**src/rtl/storage_tag_allocator_pkg.sv**
```systemverilog
// Shared types and defaults for the storage tag allocator slice.
// Op codes, FSM states and the response payload layout live here.
package storage_tag_allocator_pkg;

   localparam int unsigned TAG_WIDTH = 32;
   localparam int unsigned TAG_DEPTH = 3;
   localparam int unsigned TAG_SLOTS = 1 << TAG_DEPTH;

   typedef enum logic [1:0] {
      OP_LOOKUP       = 2'b00,
      OP_LOOKUP_ALLOC = 2'b01,
      OP_INVALIDATE   = 2'b10,
      OP_FLUSH        = 2'b11
   } op_e;

   typedef enum logic [2:0] {
      ST_IDLE,
      ST_SEARCH,
      ST_FETCH,
      ST_CHECK,
      ST_WRITE,
      ST_RESP
   } state_e;

   typedef struct packed {
      logic [TAG_DEPTH-1:0] idx;
      logic                 hit;
      logic                 alloc;
      logic                 evict;
   } resp_t;

endpackage

```
**src/rtl/storage_tag_allocator_if.sv**
```systemverilog
// Request/response handshake toward the core plus the mini_storage pin bundle.
// slave = allocator side, master = core/storage side.
interface storage_tag_allocator_if #(
   parameter int unsigned WIDTH = 32,
   parameter int unsigned DEPTH = 3
);
   logic             req_valid;
   logic             req_ready;
   logic [1:0]       req_op;
   logic [WIDTH-1:0] req_key;
   logic             resp_valid;
   logic             resp_ready;
   logic [DEPTH-1:0] resp_idx;
   logic             resp_hit;
   logic             resp_alloc;
   logic             resp_evict;
   logic             st_en;
   logic             st_wren;
   logic             st_get_addr;
   logic [DEPTH-1:0] st_addr;
   logic [WIDTH-1:0] st_d;
   logic [WIDTH-1:0] st_q;

   modport slave (
      input  req_valid, req_op, req_key, resp_ready, st_q,
      output req_ready, resp_valid, resp_idx, resp_hit, resp_alloc, resp_evict,
             st_en, st_wren, st_get_addr, st_addr, st_d
   );

   modport master (
      output req_valid, req_op, req_key, resp_ready, st_q,
      input  req_ready, resp_valid, resp_idx, resp_hit, resp_alloc, resp_evict,
             st_en, st_wren, st_get_addr, st_addr, st_d
   );
endinterface

```
**src/rtl/storage_tag_allocator_free_slot_picker.sv**
```systemverilog
// Priority encoder: lowest-index cleared bit of the valid mask.
module storage_tag_allocator_free_slot_picker
   import storage_tag_allocator_pkg::*;
#(
   parameter int unsigned DEPTH = TAG_DEPTH
) (
   input  logic [(1<<DEPTH)-1:0] valid,
   output logic [DEPTH-1:0]      free_idx_c,
   output logic                  any_free_c
);
   localparam int unsigned SLOTS = 1 << DEPTH;

   // Scan downward so the lowest free index is the last one written.
   always_comb begin
      free_idx_c = '0;
      any_free_c = 1'b0;
      for (int i = int'(SLOTS) - 1; i >= 0; i--) begin
         if (!valid[i]) begin
            free_idx_c = DEPTH'(i);
            any_free_c = 1'b1;
         end
      end
   end
endmodule

```
**src/rtl/storage_tag_allocator.sv**
```systemverilog
// Key-to-slot allocator driving an 8-entry mini_storage: search, read-back
// verify, valid mask, free-first / round-robin allocation, invalidate, flush.
module storage_tag_allocator
   import storage_tag_allocator_pkg::*;
#(
   parameter int unsigned WIDTH = TAG_WIDTH,
   parameter int unsigned DEPTH = TAG_DEPTH
) (
   input  logic                    clk,
   input  logic                    rst,
   storage_tag_allocator_if.slave  bus
);
   localparam int unsigned SLOTS = 1 << DEPTH;

   state_e           state_q, state_n;
   op_e              op_q, op_n;
   logic [WIDTH-1:0] key_q, key_n;
   logic [DEPTH-1:0] cand_q, cand_n;
   logic [DEPTH-1:0] rr_q, rr_n;
   logic [SLOTS-1:0] valid_q, valid_n;
   resp_t            resp_q, resp_n;
   logic             resp_valid_q, resp_valid_n;
   logic             req_ready_q, req_ready_n;
   logic             st_en_q, st_en_n;
   logic             st_wren_q, st_wren_n;
   logic             st_get_addr_q, st_get_addr_n;
   logic [DEPTH-1:0] st_addr_q, st_addr_n;
   logic [WIDTH-1:0] st_d_q, st_d_n;

   logic             same_c, hit_c, any_free_c;
   logic [DEPTH-1:0] free_idx_c, slot_c;

   storage_tag_allocator_free_slot_picker #(.DEPTH(DEPTH)) u_free (
      .valid      (valid_q),
      .free_idx_c (free_idx_c),
      .any_free_c (any_free_c)
   );

   // Read-back compare guards against stale search results and unwritten slots.
   assign same_c = (bus.st_q == key_q);
   assign hit_c  = same_c & valid_q[cand_q];
   assign slot_c = same_c ? cand_q : (any_free_c ? free_idx_c : rr_q);

   always_comb begin
      state_n       = state_q;
      op_n          = op_q;
      key_n         = key_q;
      cand_n        = cand_q;
      rr_n          = rr_q;
      valid_n       = valid_q;
      resp_n        = resp_q;
      resp_valid_n  = resp_valid_q;
      st_en_n       = 1'b0;
      st_wren_n     = 1'b0;
      st_get_addr_n = 1'b0;
      st_addr_n     = '0;
      st_d_n        = '0;

      case (state_q)
         ST_IDLE: begin
            if (bus.req_valid && req_ready_q) begin
               op_n  = op_e'(bus.req_op);
               key_n = bus.req_key;
               if (op_e'(bus.req_op) == OP_FLUSH) begin
                  valid_n      = '0;
                  resp_n       = '0;
                  resp_valid_n = 1'b1;
                  state_n      = ST_RESP;
               end else begin
                  st_en_n       = 1'b1;
                  st_get_addr_n = 1'b1;
                  st_d_n        = bus.req_key;
                  state_n       = ST_SEARCH;
               end
            end
         end
         ST_SEARCH: begin
            st_en_n = 1'b1;
            state_n = ST_FETCH;
         end
         ST_FETCH: begin
            cand_n  = bus.st_q[DEPTH-1:0];
            state_n = ST_CHECK;
         end
         ST_CHECK: begin
            resp_n.hit   = hit_c;
            resp_n.alloc = 1'b0;
            resp_n.evict = 1'b0;
            resp_n.idx   = cand_q;
            resp_valid_n = 1'b1;
            state_n      = ST_RESP;
            case (op_q)
               OP_LOOKUP: begin
                  if (!hit_c) resp_n.idx = '0;
               end
               OP_INVALIDATE: begin
                  if (hit_c) valid_n[cand_q] = 1'b0;
               end
               default: begin
                  if (!hit_c) begin
                     resp_n.idx   = slot_c;
                     resp_n.alloc = 1'b1;
                     resp_n.evict = !same_c && !any_free_c;
                     resp_valid_n = 1'b0;
                     st_en_n      = 1'b1;
                     st_wren_n    = 1'b1;
                     st_addr_n    = slot_c;
                     st_d_n       = key_q;
                     state_n      = ST_WRITE;
                  end
               end
            endcase
         end
         ST_WRITE: begin
            // Commit only once the write strobe has been issued for a full cycle.
            valid_n[resp_q.idx] = 1'b1;
            if (resp_q.evict) rr_n = rr_q + DEPTH'(1);
            resp_valid_n = 1'b1;
            state_n      = ST_RESP;
         end
         ST_RESP: begin
            if (bus.resp_ready) begin
               resp_valid_n = 1'b0;
               state_n      = ST_IDLE;
            end
         end
         default: begin
            resp_valid_n = 1'b0;
            state_n      = ST_IDLE;
         end
      endcase

      req_ready_n = (state_n == ST_IDLE);
   end

   always_ff @(posedge clk or posedge rst) begin
      if (rst) begin
         state_q       <= ST_IDLE;
         op_q          <= OP_LOOKUP;
         key_q         <= '0;
         cand_q        <= '0;
         rr_q          <= '0;
         valid_q       <= '0;
         resp_q        <= '0;
         resp_valid_q  <= 1'b0;
         req_ready_q   <= 1'b1;
         st_en_q       <= 1'b0;
         st_wren_q     <= 1'b0;
         st_get_addr_q <= 1'b0;
         st_addr_q     <= '0;
         st_d_q        <= '0;
      end else begin
         state_q       <= state_n;
         op_q          <= op_n;
         key_q         <= key_n;
         cand_q        <= cand_n;
         rr_q          <= rr_n;
         valid_q       <= valid_n;
         resp_q        <= resp_n;
         resp_valid_q  <= resp_valid_n;
         req_ready_q   <= req_ready_n;
         st_en_q       <= st_en_n;
         st_wren_q     <= st_wren_n;
         st_get_addr_q <= st_get_addr_n;
         st_addr_q     <= st_addr_n;
         st_d_q        <= st_d_n;
      end
   end

   // Search result lands in st_q at FETCH and is used as the read address that same cycle.
   assign bus.st_addr     = (state_q == ST_FETCH) ? bus.st_q[DEPTH-1:0] : st_addr_q;
   assign bus.st_en       = st_en_q;
   assign bus.st_wren     = st_wren_q;
   assign bus.st_get_addr = st_get_addr_q;
   assign bus.st_d        = st_d_q;
   assign bus.req_ready   = req_ready_q;
   assign bus.resp_valid  = resp_valid_q;
   assign bus.resp_idx    = resp_q.idx;
   assign bus.resp_hit    = resp_q.hit;
   assign bus.resp_alloc  = resp_q.alloc;
   assign bus.resp_evict  = resp_q.evict;
endmodule

```
**src/flat_wrapper.sv**
```systemverilog
// flat-port wrapper written by rule: the top's interface ports become plain ports
module storage_tag_allocator_flat import storage_tag_allocator_pkg::*;
#(
   parameter int unsigned WIDTH = TAG_WIDTH,
   parameter int unsigned DEPTH = TAG_DEPTH
)
  (clk, rst, bus_req_valid, bus_req_op, bus_req_key, bus_resp_ready, bus_st_q, bus_req_ready, bus_resp_valid, bus_resp_idx, bus_resp_hit, bus_resp_alloc, bus_resp_evict, bus_st_en, bus_st_wren, bus_st_get_addr, bus_st_addr, bus_st_d);
  storage_tag_allocator_if #(.WIDTH(WIDTH), .DEPTH(DEPTH)) bus_i ();
  input  logic clk;
  input  logic rst;
  input wire logic [$bits(bus_i.req_valid)-1:0] bus_req_valid;
  input wire logic [$bits(bus_i.req_op)-1:0] bus_req_op;
  input wire logic [$bits(bus_i.req_key)-1:0] bus_req_key;
  input wire logic [$bits(bus_i.resp_ready)-1:0] bus_resp_ready;
  input wire logic [$bits(bus_i.st_q)-1:0] bus_st_q;
  output wire logic [$bits(bus_i.req_ready)-1:0] bus_req_ready;
  output wire logic [$bits(bus_i.resp_valid)-1:0] bus_resp_valid;
  output wire logic [$bits(bus_i.resp_idx)-1:0] bus_resp_idx;
  output wire logic [$bits(bus_i.resp_hit)-1:0] bus_resp_hit;
  output wire logic [$bits(bus_i.resp_alloc)-1:0] bus_resp_alloc;
  output wire logic [$bits(bus_i.resp_evict)-1:0] bus_resp_evict;
  output wire logic [$bits(bus_i.st_en)-1:0] bus_st_en;
  output wire logic [$bits(bus_i.st_wren)-1:0] bus_st_wren;
  output wire logic [$bits(bus_i.st_get_addr)-1:0] bus_st_get_addr;
  output wire logic [$bits(bus_i.st_addr)-1:0] bus_st_addr;
  output wire logic [$bits(bus_i.st_d)-1:0] bus_st_d;
  assign bus_i.req_valid = bus_req_valid;
  assign bus_i.req_op = bus_req_op;
  assign bus_i.req_key = bus_req_key;
  assign bus_i.resp_ready = bus_resp_ready;
  assign bus_i.st_q = bus_st_q;
  assign bus_req_ready = bus_i.req_ready;
  assign bus_resp_valid = bus_i.resp_valid;
  assign bus_resp_idx = bus_i.resp_idx;
  assign bus_resp_hit = bus_i.resp_hit;
  assign bus_resp_alloc = bus_i.resp_alloc;
  assign bus_resp_evict = bus_i.resp_evict;
  assign bus_st_en = bus_i.st_en;
  assign bus_st_wren = bus_i.st_wren;
  assign bus_st_get_addr = bus_i.st_get_addr;
  assign bus_st_addr = bus_i.st_addr;
  assign bus_st_d = bus_i.st_d;
  storage_tag_allocator #(.WIDTH(WIDTH), .DEPTH(DEPTH)) u_core (.clk(clk), .rst(rst), .bus(bus_i));
endmodule
```
**config.mk**
```make
export PLATFORM = asap7
export DESIGN_NAME = storage_tag_allocator_flat
export DESIGN_NICKNAME = d
export VERILOG_FILES = /design/src/rtl/storage_tag_allocator_pkg.sv /design/src/rtl/storage_tag_allocator_if.sv /design/src/rtl/storage_tag_allocator_free_slot_picker.sv /design/src/rtl/storage_tag_allocator.sv /design/src/flat_wrapper.sv
export SDC_FILE = /design/constraint.sdc
export NUM_CORES = 1
export LEC_CHECK = 0
export BUFFER_PORTS_ARGS = -buffer_cell BUFx4_ASAP7_75t_R
export CAP_MARGIN = 30
export CORE_ASPECT_RATIO = 0.7
export CORE_MARGIN = 1
export CORE_UTILIZATION = 60
export CORNER = TC
export CTS_BUF_LIST = BUFx16f_ASAP7_75t_R
export DETAILED_ROUTE_END_ITERATION = 16
export GPL_TIMING_DRIVEN = 0
export PLACE_DENSITY = 0.95
export SETUP_SLACK_MARGIN = 5.0
export SLEW_MARGIN = 20
export SYNTH_ARGS = -nofsm -noshare
export SYNTH_HDL_FRONTEND = slang
export SYNTH_SLANG_ARGS = --single-unit
```
**constraint.sdc**
```tcl
# times in ps, capacitances in fF
create_clock -name clk -period 754 [get_ports clk]
set_clock_uncertainty 10 [all_clocks]
set_input_delay 37.7 -clock clk [delete_from_list [all_inputs] [get_ports clk]]
set_output_delay 37.7 -clock clk [all_outputs]
set_load 2 [all_outputs]
```
## Word level (Yosys, flattened, before mapping)

Cells that the tools add are included.

| word-level totals | value |
|---|---|
| bits of input ports | 70 |
| output and inout port bits | 46 |
| bits in registers | 97 |

| cells by class | value |
|---|---|
| equality and inequality tests | 13 |
| reductions and logical operators | 18 |
| multiplexer cells | 65 |
| bitwise operators | 5 |
| $lt $le $gt $ge | 4 |
| $add $sub $neg | 1 |

Operators by type and width:

| kind | number |
|---|---|
| 2-to-1 mux 32 bit | 4 |
| case mux 32 bit (2 select lines) | 1 |
| 2-to-1 mux 3 bit | 20 |
| == test 32 bit | 1 |
| 2-to-1 mux 8 bit | 4 |
| case mux 8 bit (3 select lines) | 1 |
| 2-to-1 mux 1 bit | 23 |
| case mux 3 bit (6 select lines) | 1 |
| 2-to-1 mux 6 bit | 2 |
| case mux 6 bit (2 select lines) | 1 |
| AND 8 bit | 1 |
| less-than comparator 3 x 4 -> 1 bit (second input constant) | 2 |
| != test 2 x 1 -> 1 bit (second input constant) | 4 |
| NOT 8 bit | 1 |
| bitwise OR 8 bit | 1 |
| demux 1 bit (select 3 bit) | 2 |
| == test 3 x 2 -> 1 bit (second input constant) | 2 |
| == test 3 bit (second input constant) | 2 |
| greater-or-equal comparator 3 x 1 -> 1 bit (second input constant) | 2 |
| logical NOT 3 bit | 2 |
| case mux 3 bit (2 select lines) | 1 |
| case mux 1 bit (5 select lines) | 1 |
| AND reduction 5 bit | 1 |
| == test 2 bit (second input constant) | 2 |
| 17 further kinds | 24 |

## Longest topological paths before layout

Gate-level depths: netlist of the first run.

| logic depth | value |
|---|---|
| depth after elaboration | 13 |
| gate-level depth with buffers | 9 |
| depth with buffers taken out | 7 |

## Hierarchy

A second synthesis of the first run with hierarchy kept.

| second synthesis, totals | value |
|---|---|
| cells, all modules | 522 |
| area, all modules | 75.656 um^2 |

By module, submodules not included:

| module | area an instance (um^2) | cells each | times used |
|---|---|---|---|
| storage_tag_allocator | 74.285 | 506 | 1 |
| storage_tag_allocator_free_slot_picker | 1.371 | 16 | 1 |

## Least setup slack after synthesis of the first run

No wires, ideal clock.

| timing path | value |
|---|---|
| path type | register -> register |
| start | register u_core.cand_q[2] |
| end | register u_core.valid_q[0] |
| cell stages (with the launch flop) | 9 |
| library setup time | 28.6 ps |
| setup slack | 417.9 ps |
| data required time | 715.4 ps |
| arrival time | 297.5 ps |
| cell sequence | DFFASRHQNx1 -> INVx2 -> AND2x2 -> OA211x2 -> OR4x2 -> AND5x1 -> OA21x2 -> BUFx6f -> AOI22x1 |

| between the ends | value |
|---|---|
| word-level cells in the longest chain between the ends | 9 |
| elaborated cells on any way between the ends | 15 |

Ends and longest elaborated chain:

| what | RTL line | source |
|---|---|---|
| from (decl) | storage_tag_allocator.sv:18 | `logic [DEPTH-1:0] cand_q, cand_n;` |
| from (signal assigned) | storage_tag_allocator.sv:156 | `cand_q <= cand_n;` |
| less-than comparator 3 x 4 -> 1 bit (not written as such) / greater-or-equal comparator 3 x 1 -> 1 bit (equally long branches) | storage_tag_allocator.sv:97 | `if (hit_c) valid_n[cand_q] = 1'b0;` |
| logical AND 1 bit (not written as such) | storage_tag_allocator.sv:97 |  |
| 2-to-1 mux 1 bit (not written as such) | storage_tag_allocator.sv:97 |  |
| demux 1 bit (select 3 bit) | storage_tag_allocator.sv:97 |  |
| NOT 8 bit (no line) | n/a |  |
| AND 8 bit (no line) | n/a |  |
| 2-to-1 mux 8 bit | storage_tag_allocator.sv:97 |  |
| 2-to-1 mux 8 bit | storage_tag_allocator.sv:92 | `case (op_q)` |
| case mux 8 bit (3 select lines) | storage_tag_allocator.sv:59 | `case (state_q)` |
| to (signal assigned) | storage_tag_allocator.sv:158 | `valid_q <= valid_n;` |
| to (decl) | storage_tag_allocator.sv:20 | `logic [SLOTS-1:0] valid_q, valid_n;` |

Several ways; a longest one is shown, not always the timed one. The select of a mux whose other input is x is not followed.
A chain may end at the register's enable or synchronous reset.

## Final worst setup path of the first run

| timing path | value |
|---|---|
| start | register u_core.state_q[0] |
| end | output port bus_st_addr[1] |

| between the ends | value |
|---|---|
| word-level cells in the longest chain between the ends | 2 |

Ends and longest elaborated chain:

| what | RTL line | source |
|---|---|---|
| from (decl) | storage_tag_allocator.sv:15 | `state_e state_q, state_n;` |
| from (signal assigned) | storage_tag_allocator.sv:153 | `state_q <= state_n;` |
| == test 3 x 2 -> 1 bit | storage_tag_allocator.sv:171 | `assign bus.st_addr = (state_q == ST_FETCH) ? bus.st_q[DEPTH-1:0] : st_addr_q;` |
| 2-to-1 mux 3 bit | storage_tag_allocator.sv:171 |  |
| to (decl) | flat_wrapper.sv:25 | `output wire logic [$bits(bus_i.st_addr)-1:0] bus_st_addr;` |

No other way between the ends.

==> flow_summary.yaml, run 1 <==
status:
  status: "completed"
critical_path:
  endpoint_kind: "primary output"
  path_cells: "INVx1, OR3x1, BUFx2, NOR2x1, AOI21x1, BUFx4"
  crit_required_ps: 706
  cp_max_fo: 10
  worstSetupPathType: "reg -> out"
  cpPeakStageDelay_ps: 85
  critPathArrivalTime_ps: 325
  r2r_start: "u_core.cand_q[2]"
  cp-start-kind: "flip-flop"
  crit_slowest_cell: "DFFASRHQNx1"
  crit_start: "u_core.state_q[0]"
logic_synthesis:
  syn_area_um2: 73.3
  yosysWarnings: 1
  syn-mean-instance-area_um2: 0.152
  synthCells: 484
  ys_ff_latch: 97
  synthArstFlopShare: 1.00
  yosys.area.top_type: "DFFASRHQNx1"
  synth.top_cells.by_count: "97 x DFFASRHQNx1, 90 x INVx1, 38 x OA21x2, 36 x OR2x2, 33 x AO32x1"
  ys_top_cells_by_area: "DFFASRHQNx1 50%, INVx1 5.4%, OA21x2 5.3%"
  ys.flop_type: "DFFASRHQNx1"
  seq_area_frac_synth: 0.501
  yosysUniqueCellTypes: 36
  yosysMostFrequentCell: "DFFASRHQNx1"
  synthDominantCellAreaShare: 0.501
routing:
  detail_route.wl_per_cell_um: 2.34
  drt-total-wl_um: 1820
  drc: 0
  vias: 5691
  antenna_left: 0
  routed_via_density: 7.31
  drt_iter0_markers: 182
  firstDrtPassIters: 4
global_routing:
  grt.total_usage: 0.132
  grt-ovfl-total: 0
  grt_pass1_wl_um: 2800
  grt_max_degree: 52
  grt_pass1_vias: 5299
clocking:
  cts.clk_slew.worst_paths_ps: 16
  clk_latency_ps: 50
  clk_path_buf_depth: 2
  cts-root-buf: "BUFx16f"
  clkSinkCount: 97
  post-cts-setup-buffers: 0
  cts_tree: "built"
  cts_buffers: 9
  hold_buffers: 0
  cts-resized-gates: 0
  cts_htree_levels: 3
final_layout:
  final_nets: 777
  drive_above_1_share: 0.388
  antenna_cells: 0
  final_cells: 778
  fin_util: 0.812
  fillers: 440
  area_growth_pct: 30.0
floorplan:
  core_um2: 117
  die_h_um: 11.3
  start_util: 0.625
  dieArea_um2: 171
  num_io_pins: 116
  rows: 33
  die_w_um: 15.2
sta:
  slew_violations: 0
  post-route-period-util: 0.494
  slew_headroom: 0.652
  finalSetupViolCount: 0
  setup-tns-final_ps: 0
  rsz0062_at_grt: "no"
  min_period_ps: 373
  hold_viol: 0
  timing.fmax_mhz: 2680
  tightest_slew_ps: 111
pwr:
  vdd_drop_max_mv: 2.53
  p_per_area_nw_per_um2: 7660
  power.leakage_nw: 75.3
worst_hold_path:
  worst_hold_path_type: "in -> reg"
  min_from: "bus_req_key[1]"
placement:
  port_buffers: 115
  placed_cells: 762
  dp_hpwl_um: 1350
  gp_congestion: 0.648
flow_run:
  maxCapViolCount: 0
==> cell usage in the layout, fill, tap and decap left out, drive strengths merged, types with 12 or more instances in the layout <==
| cell type | netlist | layout |
|---|---|---|
| XOR2 | 35 | 35 |
| AO21 | 12 | 12 |
| TIEHI | 1 | 97 |
| OR2 | 36 | 36 |
| OA21 | 38 | 38 |
| OR3 | 16 | 16 |
| BUF | 26 | 151 |
| DFFASRHQN | 97 | 97 |
| AO32 | 33 | 33 |
| INV | 93 | 99 |
==> per-layer routing <==
metal  global-route usage  up-vias  wire (µm)
M3                  0.266      687        889
M2                  0.297     2980        529
M5                 0.0364        0         67
M7                      0        -          0
M4                 0.0493       81        332
M1                      -     1943          -
M6                      0        0          0
==> path summary, 6_finish.rpt <==
check	end	slack, ps	cells past startpoint
min reg2reg	u_core.bus.resp_valid	48	1
min in group asynchronous	u_core.bus.st_d[7]	9	2
max reg2reg	u_core.valid_q[2]	389	8
min	u_core.bus.st_d[1]	6	2
max in group asynchronous	u_core.bus.st_d[13]	620	3
max	bus_st_addr[1]	381	6
==> layout make-up <==
| cell class | instances | area (µm²) | share of cell area |
|---|---|---|---|
| multi-input combinational | 267 | 30.0 | 0.315 |
| inverter | 93 | 4.17 | 0.0437 |
| timing repair buffer | 116 | 12.2 | 0.128 |
| clock inverter | 7 | 0.758 | 0.00795 |
| tie | 97 | 4.24 | 0.0445 |
| sequential | 97 | 36.8 | 0.386 |
| tap | 66 | 1.92 | 0.0202 |
| buffer | 26 | 2.39 | 0.0251 |
| clock buffer | 9 | 2.89 | 0.0303 |
==> per-stage QoR <==
step	hold WS (ps)	cell area, µm²	total power, mW	setup WS [ps]
after floorplan	34.3	77.5	0.493	336
after global placement	47.5	91.2	0.566	231
after detailed placement	48.4	91.7	0.575	396
after CTS	6.60	95.3	0.726	384
after global routing	5.36	95.3	0.748	370
final	6.05	95.3	0.730	381
==> cells by family (layout without fill, tap and decap cells) <==
group / after synthesis / after routing / synth area share
AO/OA/AOI/OAI: 116 / 116 / 0.181
XOR/XNOR: 35 / 35 / 0.0797
buffers and inverters: 119 / 251 / 0.0889
flip-flops: 97 / 97 / 0.501
other: 1 / 97 / 0.000596
AND/OR/NAND/NOR: 116 / 116 / 0.149
==> flip-flops by register name, summed over array words and instances (netlist names) <==
signal	count
u_core.bus.resp_evict	1
u_core.bus.resp_idx	3
u_core.rr_q	3
u_core.key_q	32
u_core.op_q	2
u_core.bus.resp_alloc	1
u_core.cand_q	3
u_core.bus.st_en	1
u_core.state_q	3
u_core.bus.st_d	32
u_core.valid_q	8
u_core.bus.st_wren	1
u_core.bus.st_get_addr	1
u_core.bus.resp_hit	1
u_core.bus.resp_valid	1
u_core.st_addr_q	3
u_core.bus.req_ready	1
==> critical path, delay by kind of cell, from the launching register on <==
| family | cells | cell delay (ps) |
|---|---|---|
| buffers and inverters | 3 | 107 |
| and+or+nand+nor | 2 | 65 |
| DFF | 1 | 85 |
| AOI/OAI and AO/OA | 1 | 14 |
==> power breakdown <==
part | leakage, nW | switching (mW) | total [mW] | internal [mW]
clock | 5.21 | 0.0633 | 0.149 | 0.0858
sequential | 15.8 | 0.0464 | 0.260 | 0.213
combinational | 54.3 | 0.156 | 0.321 | 0.166
total | 75.3 | 0.265 | 0.730 | 0.465
No activity file was read; power rests on OpenSTA's default activity.
==> inputs of run 2 (changes only) <==
--- a/config.mk
+++ b/config.mk
@@ -5,16 +5,17 @@
 export SDC_FILE = /design/constraint.sdc
 export NUM_CORES = 1
 export LEC_CHECK = 0
+export ABC_AREA = 1
 export BUFFER_PORTS_ARGS = -buffer_cell BUFx4_ASAP7_75t_R
 export CAP_MARGIN = 30
 export CORE_ASPECT_RATIO = 0.7
 export CORE_MARGIN = 1
-export CORE_UTILIZATION = 60
+export CORE_UTILIZATION = 52
 export CORNER = TC
 export CTS_BUF_LIST = BUFx16f_ASAP7_75t_R
 export DETAILED_ROUTE_END_ITERATION = 16
 export GPL_TIMING_DRIVEN = 0
-export PLACE_DENSITY = 0.95
+export PLACE_DENSITY = 0.89
 export SETUP_SLACK_MARGIN = 5.0
 export SLEW_MARGIN = 20
 export SYNTH_ARGS = -nofsm -noshare
==> constraint.sdc (replaced) <==
# times in ps, capacitances in fF
create_clock -name clk -period 310 [get_ports clk]
set_clock_uncertainty 10 [all_clocks]
set_input_delay 15.5 -clock clk [delete_from_list [all_inputs] [get_ports clk]]
set_output_delay 15.5 -clock clk [all_outputs]
set_load 2 [all_outputs]
==> flow_summary.yaml, run 2 <==
critical_path:
  crit_required_ps: 330
  crit_family: "buffers and inverters"
  endpoint_kind: "flip-flop"
  worstSetupPathType: "reg -> reg"
  crit_slowest_cell: "DFFASRHQNx1"
  critical_path_buf_inv_count: 6
  rrSetupSlack_ps: -24
  path_cells: "BUFx6f, INVx4, BUFx12f, NOR2x2, OAI21x1, AOI21x1, NOR2x2, INVx2, NAND3x2, BUFx6f, OAI21x1, BUFx12, NAND3x2, NAND2x2"
  cp_max_fo: 8
  cpPeakStageDelay_ps: 58
  cp-start-kind: "flip-flop"
  critPathArrivalTime_ps: 354
final_layout:
  multi_input_area_um2: 42.5
  final_nets: 973
  drive_above_1_share: 0.370
  layout_common_cells: "115 x BUFx4, 105 x INVx1, 97 x DFFASRHQNx1, 97 x TIEHIx1, 59 x BUFx2"
  register_area_um2: 36.8
  antenna_cells: 0
  final_common_cell: "BUFx4"
  fin_util: 0.712
  fillers: 729
  area_growth_pct: 33.3
clocking:
  cts.clk_slew.worst_paths_ps: 14
  clkSinkCount: 97
  cts-root-buf: "BUFx16f"
  cts_buffers: 9
  clk_path_buf_depth: 2
  cts_htree_levels: 3
  cts_tree: "built"
  clk_latency_ps: 51
floorplan:
  die_w_um: 17.4
  dieArea_um2: 223
  start_util: 0.534
  rows: 39
  die_h_um: 12.8
  num_io_pins: 116
  core_um2: 162
routing:
  routed_via_density: 6.84
  drt_iter0_markers: 197
  firstDrtPassIters: 4
  detail_route.wl_per_cell_um: 1.99
  drt-total-wl_um: 1970
  drc: 0
  vias: 6748
  antenna_left: 0
logic_synthesis:
  seq_area_frac_synth: 0.425
  syn-mean-instance-area_um2: 0.141
  yosysWarnings: 1
  synth.top_cells.by_count: "110 x INVx1, 97 x DFFASRHQNx1, 58 x AO21x1, 47 x NAND2x1, 47 x NOR2x1"
  synthCells: 613
  synthDominantCellAreaShare: 0.425
  yosys.area.top_type: "DFFASRHQNx1"
  ys_top_cells_by_area: "DFFASRHQNx1 42%, XOR2x2 6.5%, AO21x1 5.9%"
  ys.flop_type: "DFFASRHQNx1"
  synthArstFlopShare: 1.00
  yosysMostFrequentCell: "INVx1"
  ys_ff_latch: 97
  yosysUniqueCellTypes: 29
  syn_area_um2: 86.5
placement:
  dp_hpwl_um: 1440
  port_buffers: 115
  gp_congestion: 0.564
  pre_cts_ws_ps: -45.3
sta:
  rsz0062_at_grt: "yes"
  holdWs_ps: 0.111
  fin_ws_ps: -23.5
  finalSetupViolCount: 45
  post-route-period-util: 1.08
  hold_viol: 0
  slew_violations: 0
  timing.fmax_mhz: 3000
  slew_headroom: 0.759
  min_period_ps: 334
  tightest_slew_ps: 77.1
pwr:
  finalPower_mw: 1.82
  power.leakage_nw: 92.6
  p_per_area_nw_per_um2: 15800
  vdd_drop_max_mv: 7.66
global_routing:
  grt-ovfl-total: 0
  grt_pass1_vias: 5975
  grt_pass1_wl_um: 3050
  grt.total_usage: 0.108
  grt_max_degree: 45
status:
  failed_checks: "negative setup slack"
  status: "finished with violations"
flow_run:
  maxCapViolCount: 0
worst_hold_path:
  worst_hold_path_type: "in -> reg"
-- run 2: changes by cell type after synthesis, sizes merged, moves of 24 or more --
cell	previous run	this run
NOR2	11	51
NAND2	11	56
AND3	8	42
OR2	36	0
OA21	38	3
XNOR2	0	24
AO21	12	58
-- run 2: stage by stage --
stage | cell area (µm²) | TNS, ps | std cells
after floorplan | 90.8 | -71.6 | 709
after global placement | 105 | -1018 | 902
after detailed placement | 106 | -1079 | 904
after CTS | 114 | -431 | 974
after global routing | 115 | -1082 | 986
final | 115 | -675 | 986
-- run 2: routing by layer --
metal  global-route usage  wire length, µm  vias to the layer above  share of wire
M7                      0                0                        -              0
M5                 0.0210               41                        0          0.021
M1                      -                -                     2461              -
M4                 0.0394              347                       59           0.18
M3                  0.195              882                      643           0.45
M6                      0                0                        0              0
M2                  0.279              694                     3585           0.35
-- run 2: cells by family after synthesis --
group / after synthesis / share of synthesized area
and+or+nand+nor: 191 / 0.227
xor gates and xnor gates: 59 / 0.109
DFF: 97 / 0.425
buffers and inverters: 139 / 0.0871
other: 1 / 0.000505
AOI/OAI and AO/OA: 126 / 0.151
-- run 2: worst paths after layout --
kind / start / endpoint / cells past startpoint
worst min-delay path: bus_req_key[5] / u_core.bus.st_d[5] / 3
min in group asynchronous: rst / u_core.bus.st_d[27] / 4
max in group asynchronous: rst / u_core.bus.req_ready / 5
worst max-delay path: u_core.cand_q[0] / u_core.valid_q[0] / 14
worst min register to register: u_core.bus.resp_valid / u_core.bus.resp_valid / 1
worst max register to register: u_core.cand_q[0] / u_core.valid_q[0] / 14
-- run 2: worst reg2reg max path, delay by kind of cell, from the launching register on --
family | cells | stage delay, ps
and+or+nand+nor | 5 | 79
AOI/OAI and AO/OA | 3 | 47
DFF | 1 | 58
buffers and inverters | 6 | 121
-- run 2: layout make-up --
class	instances	area share
inverters	112	0.0442
flip-flops and latches	97	0.319
well taps	78	0.0197
clock inverters	7	0.00670
repair buffers	183	0.156
tie cells	97	0.0368
multi-input cells	376	0.369
plain buffers	27	0.0240
clock buffers	9	0.0250
-- run 2: what timing repair did --
| item | CTS | global route |
|---|---|---|
| pin swaps | 11 | 20 |
| endpoints found under the hold margin | 81 | 5 |
| setup buffers | 16 | 8 |
| resized for setup | 19 | 8 |
| hold buffers | 36 | 5 |
| gates cloned | 2 | 0 |
| setup endpoints to repair | 49 | 51 |
-- run 2: power by group --
group          internal (mW)  switching [mW]
Sequential             0.428          0.0869
Combinational          0.460           0.485
Clock                  0.209           0.155
Total                   1.10           0.727
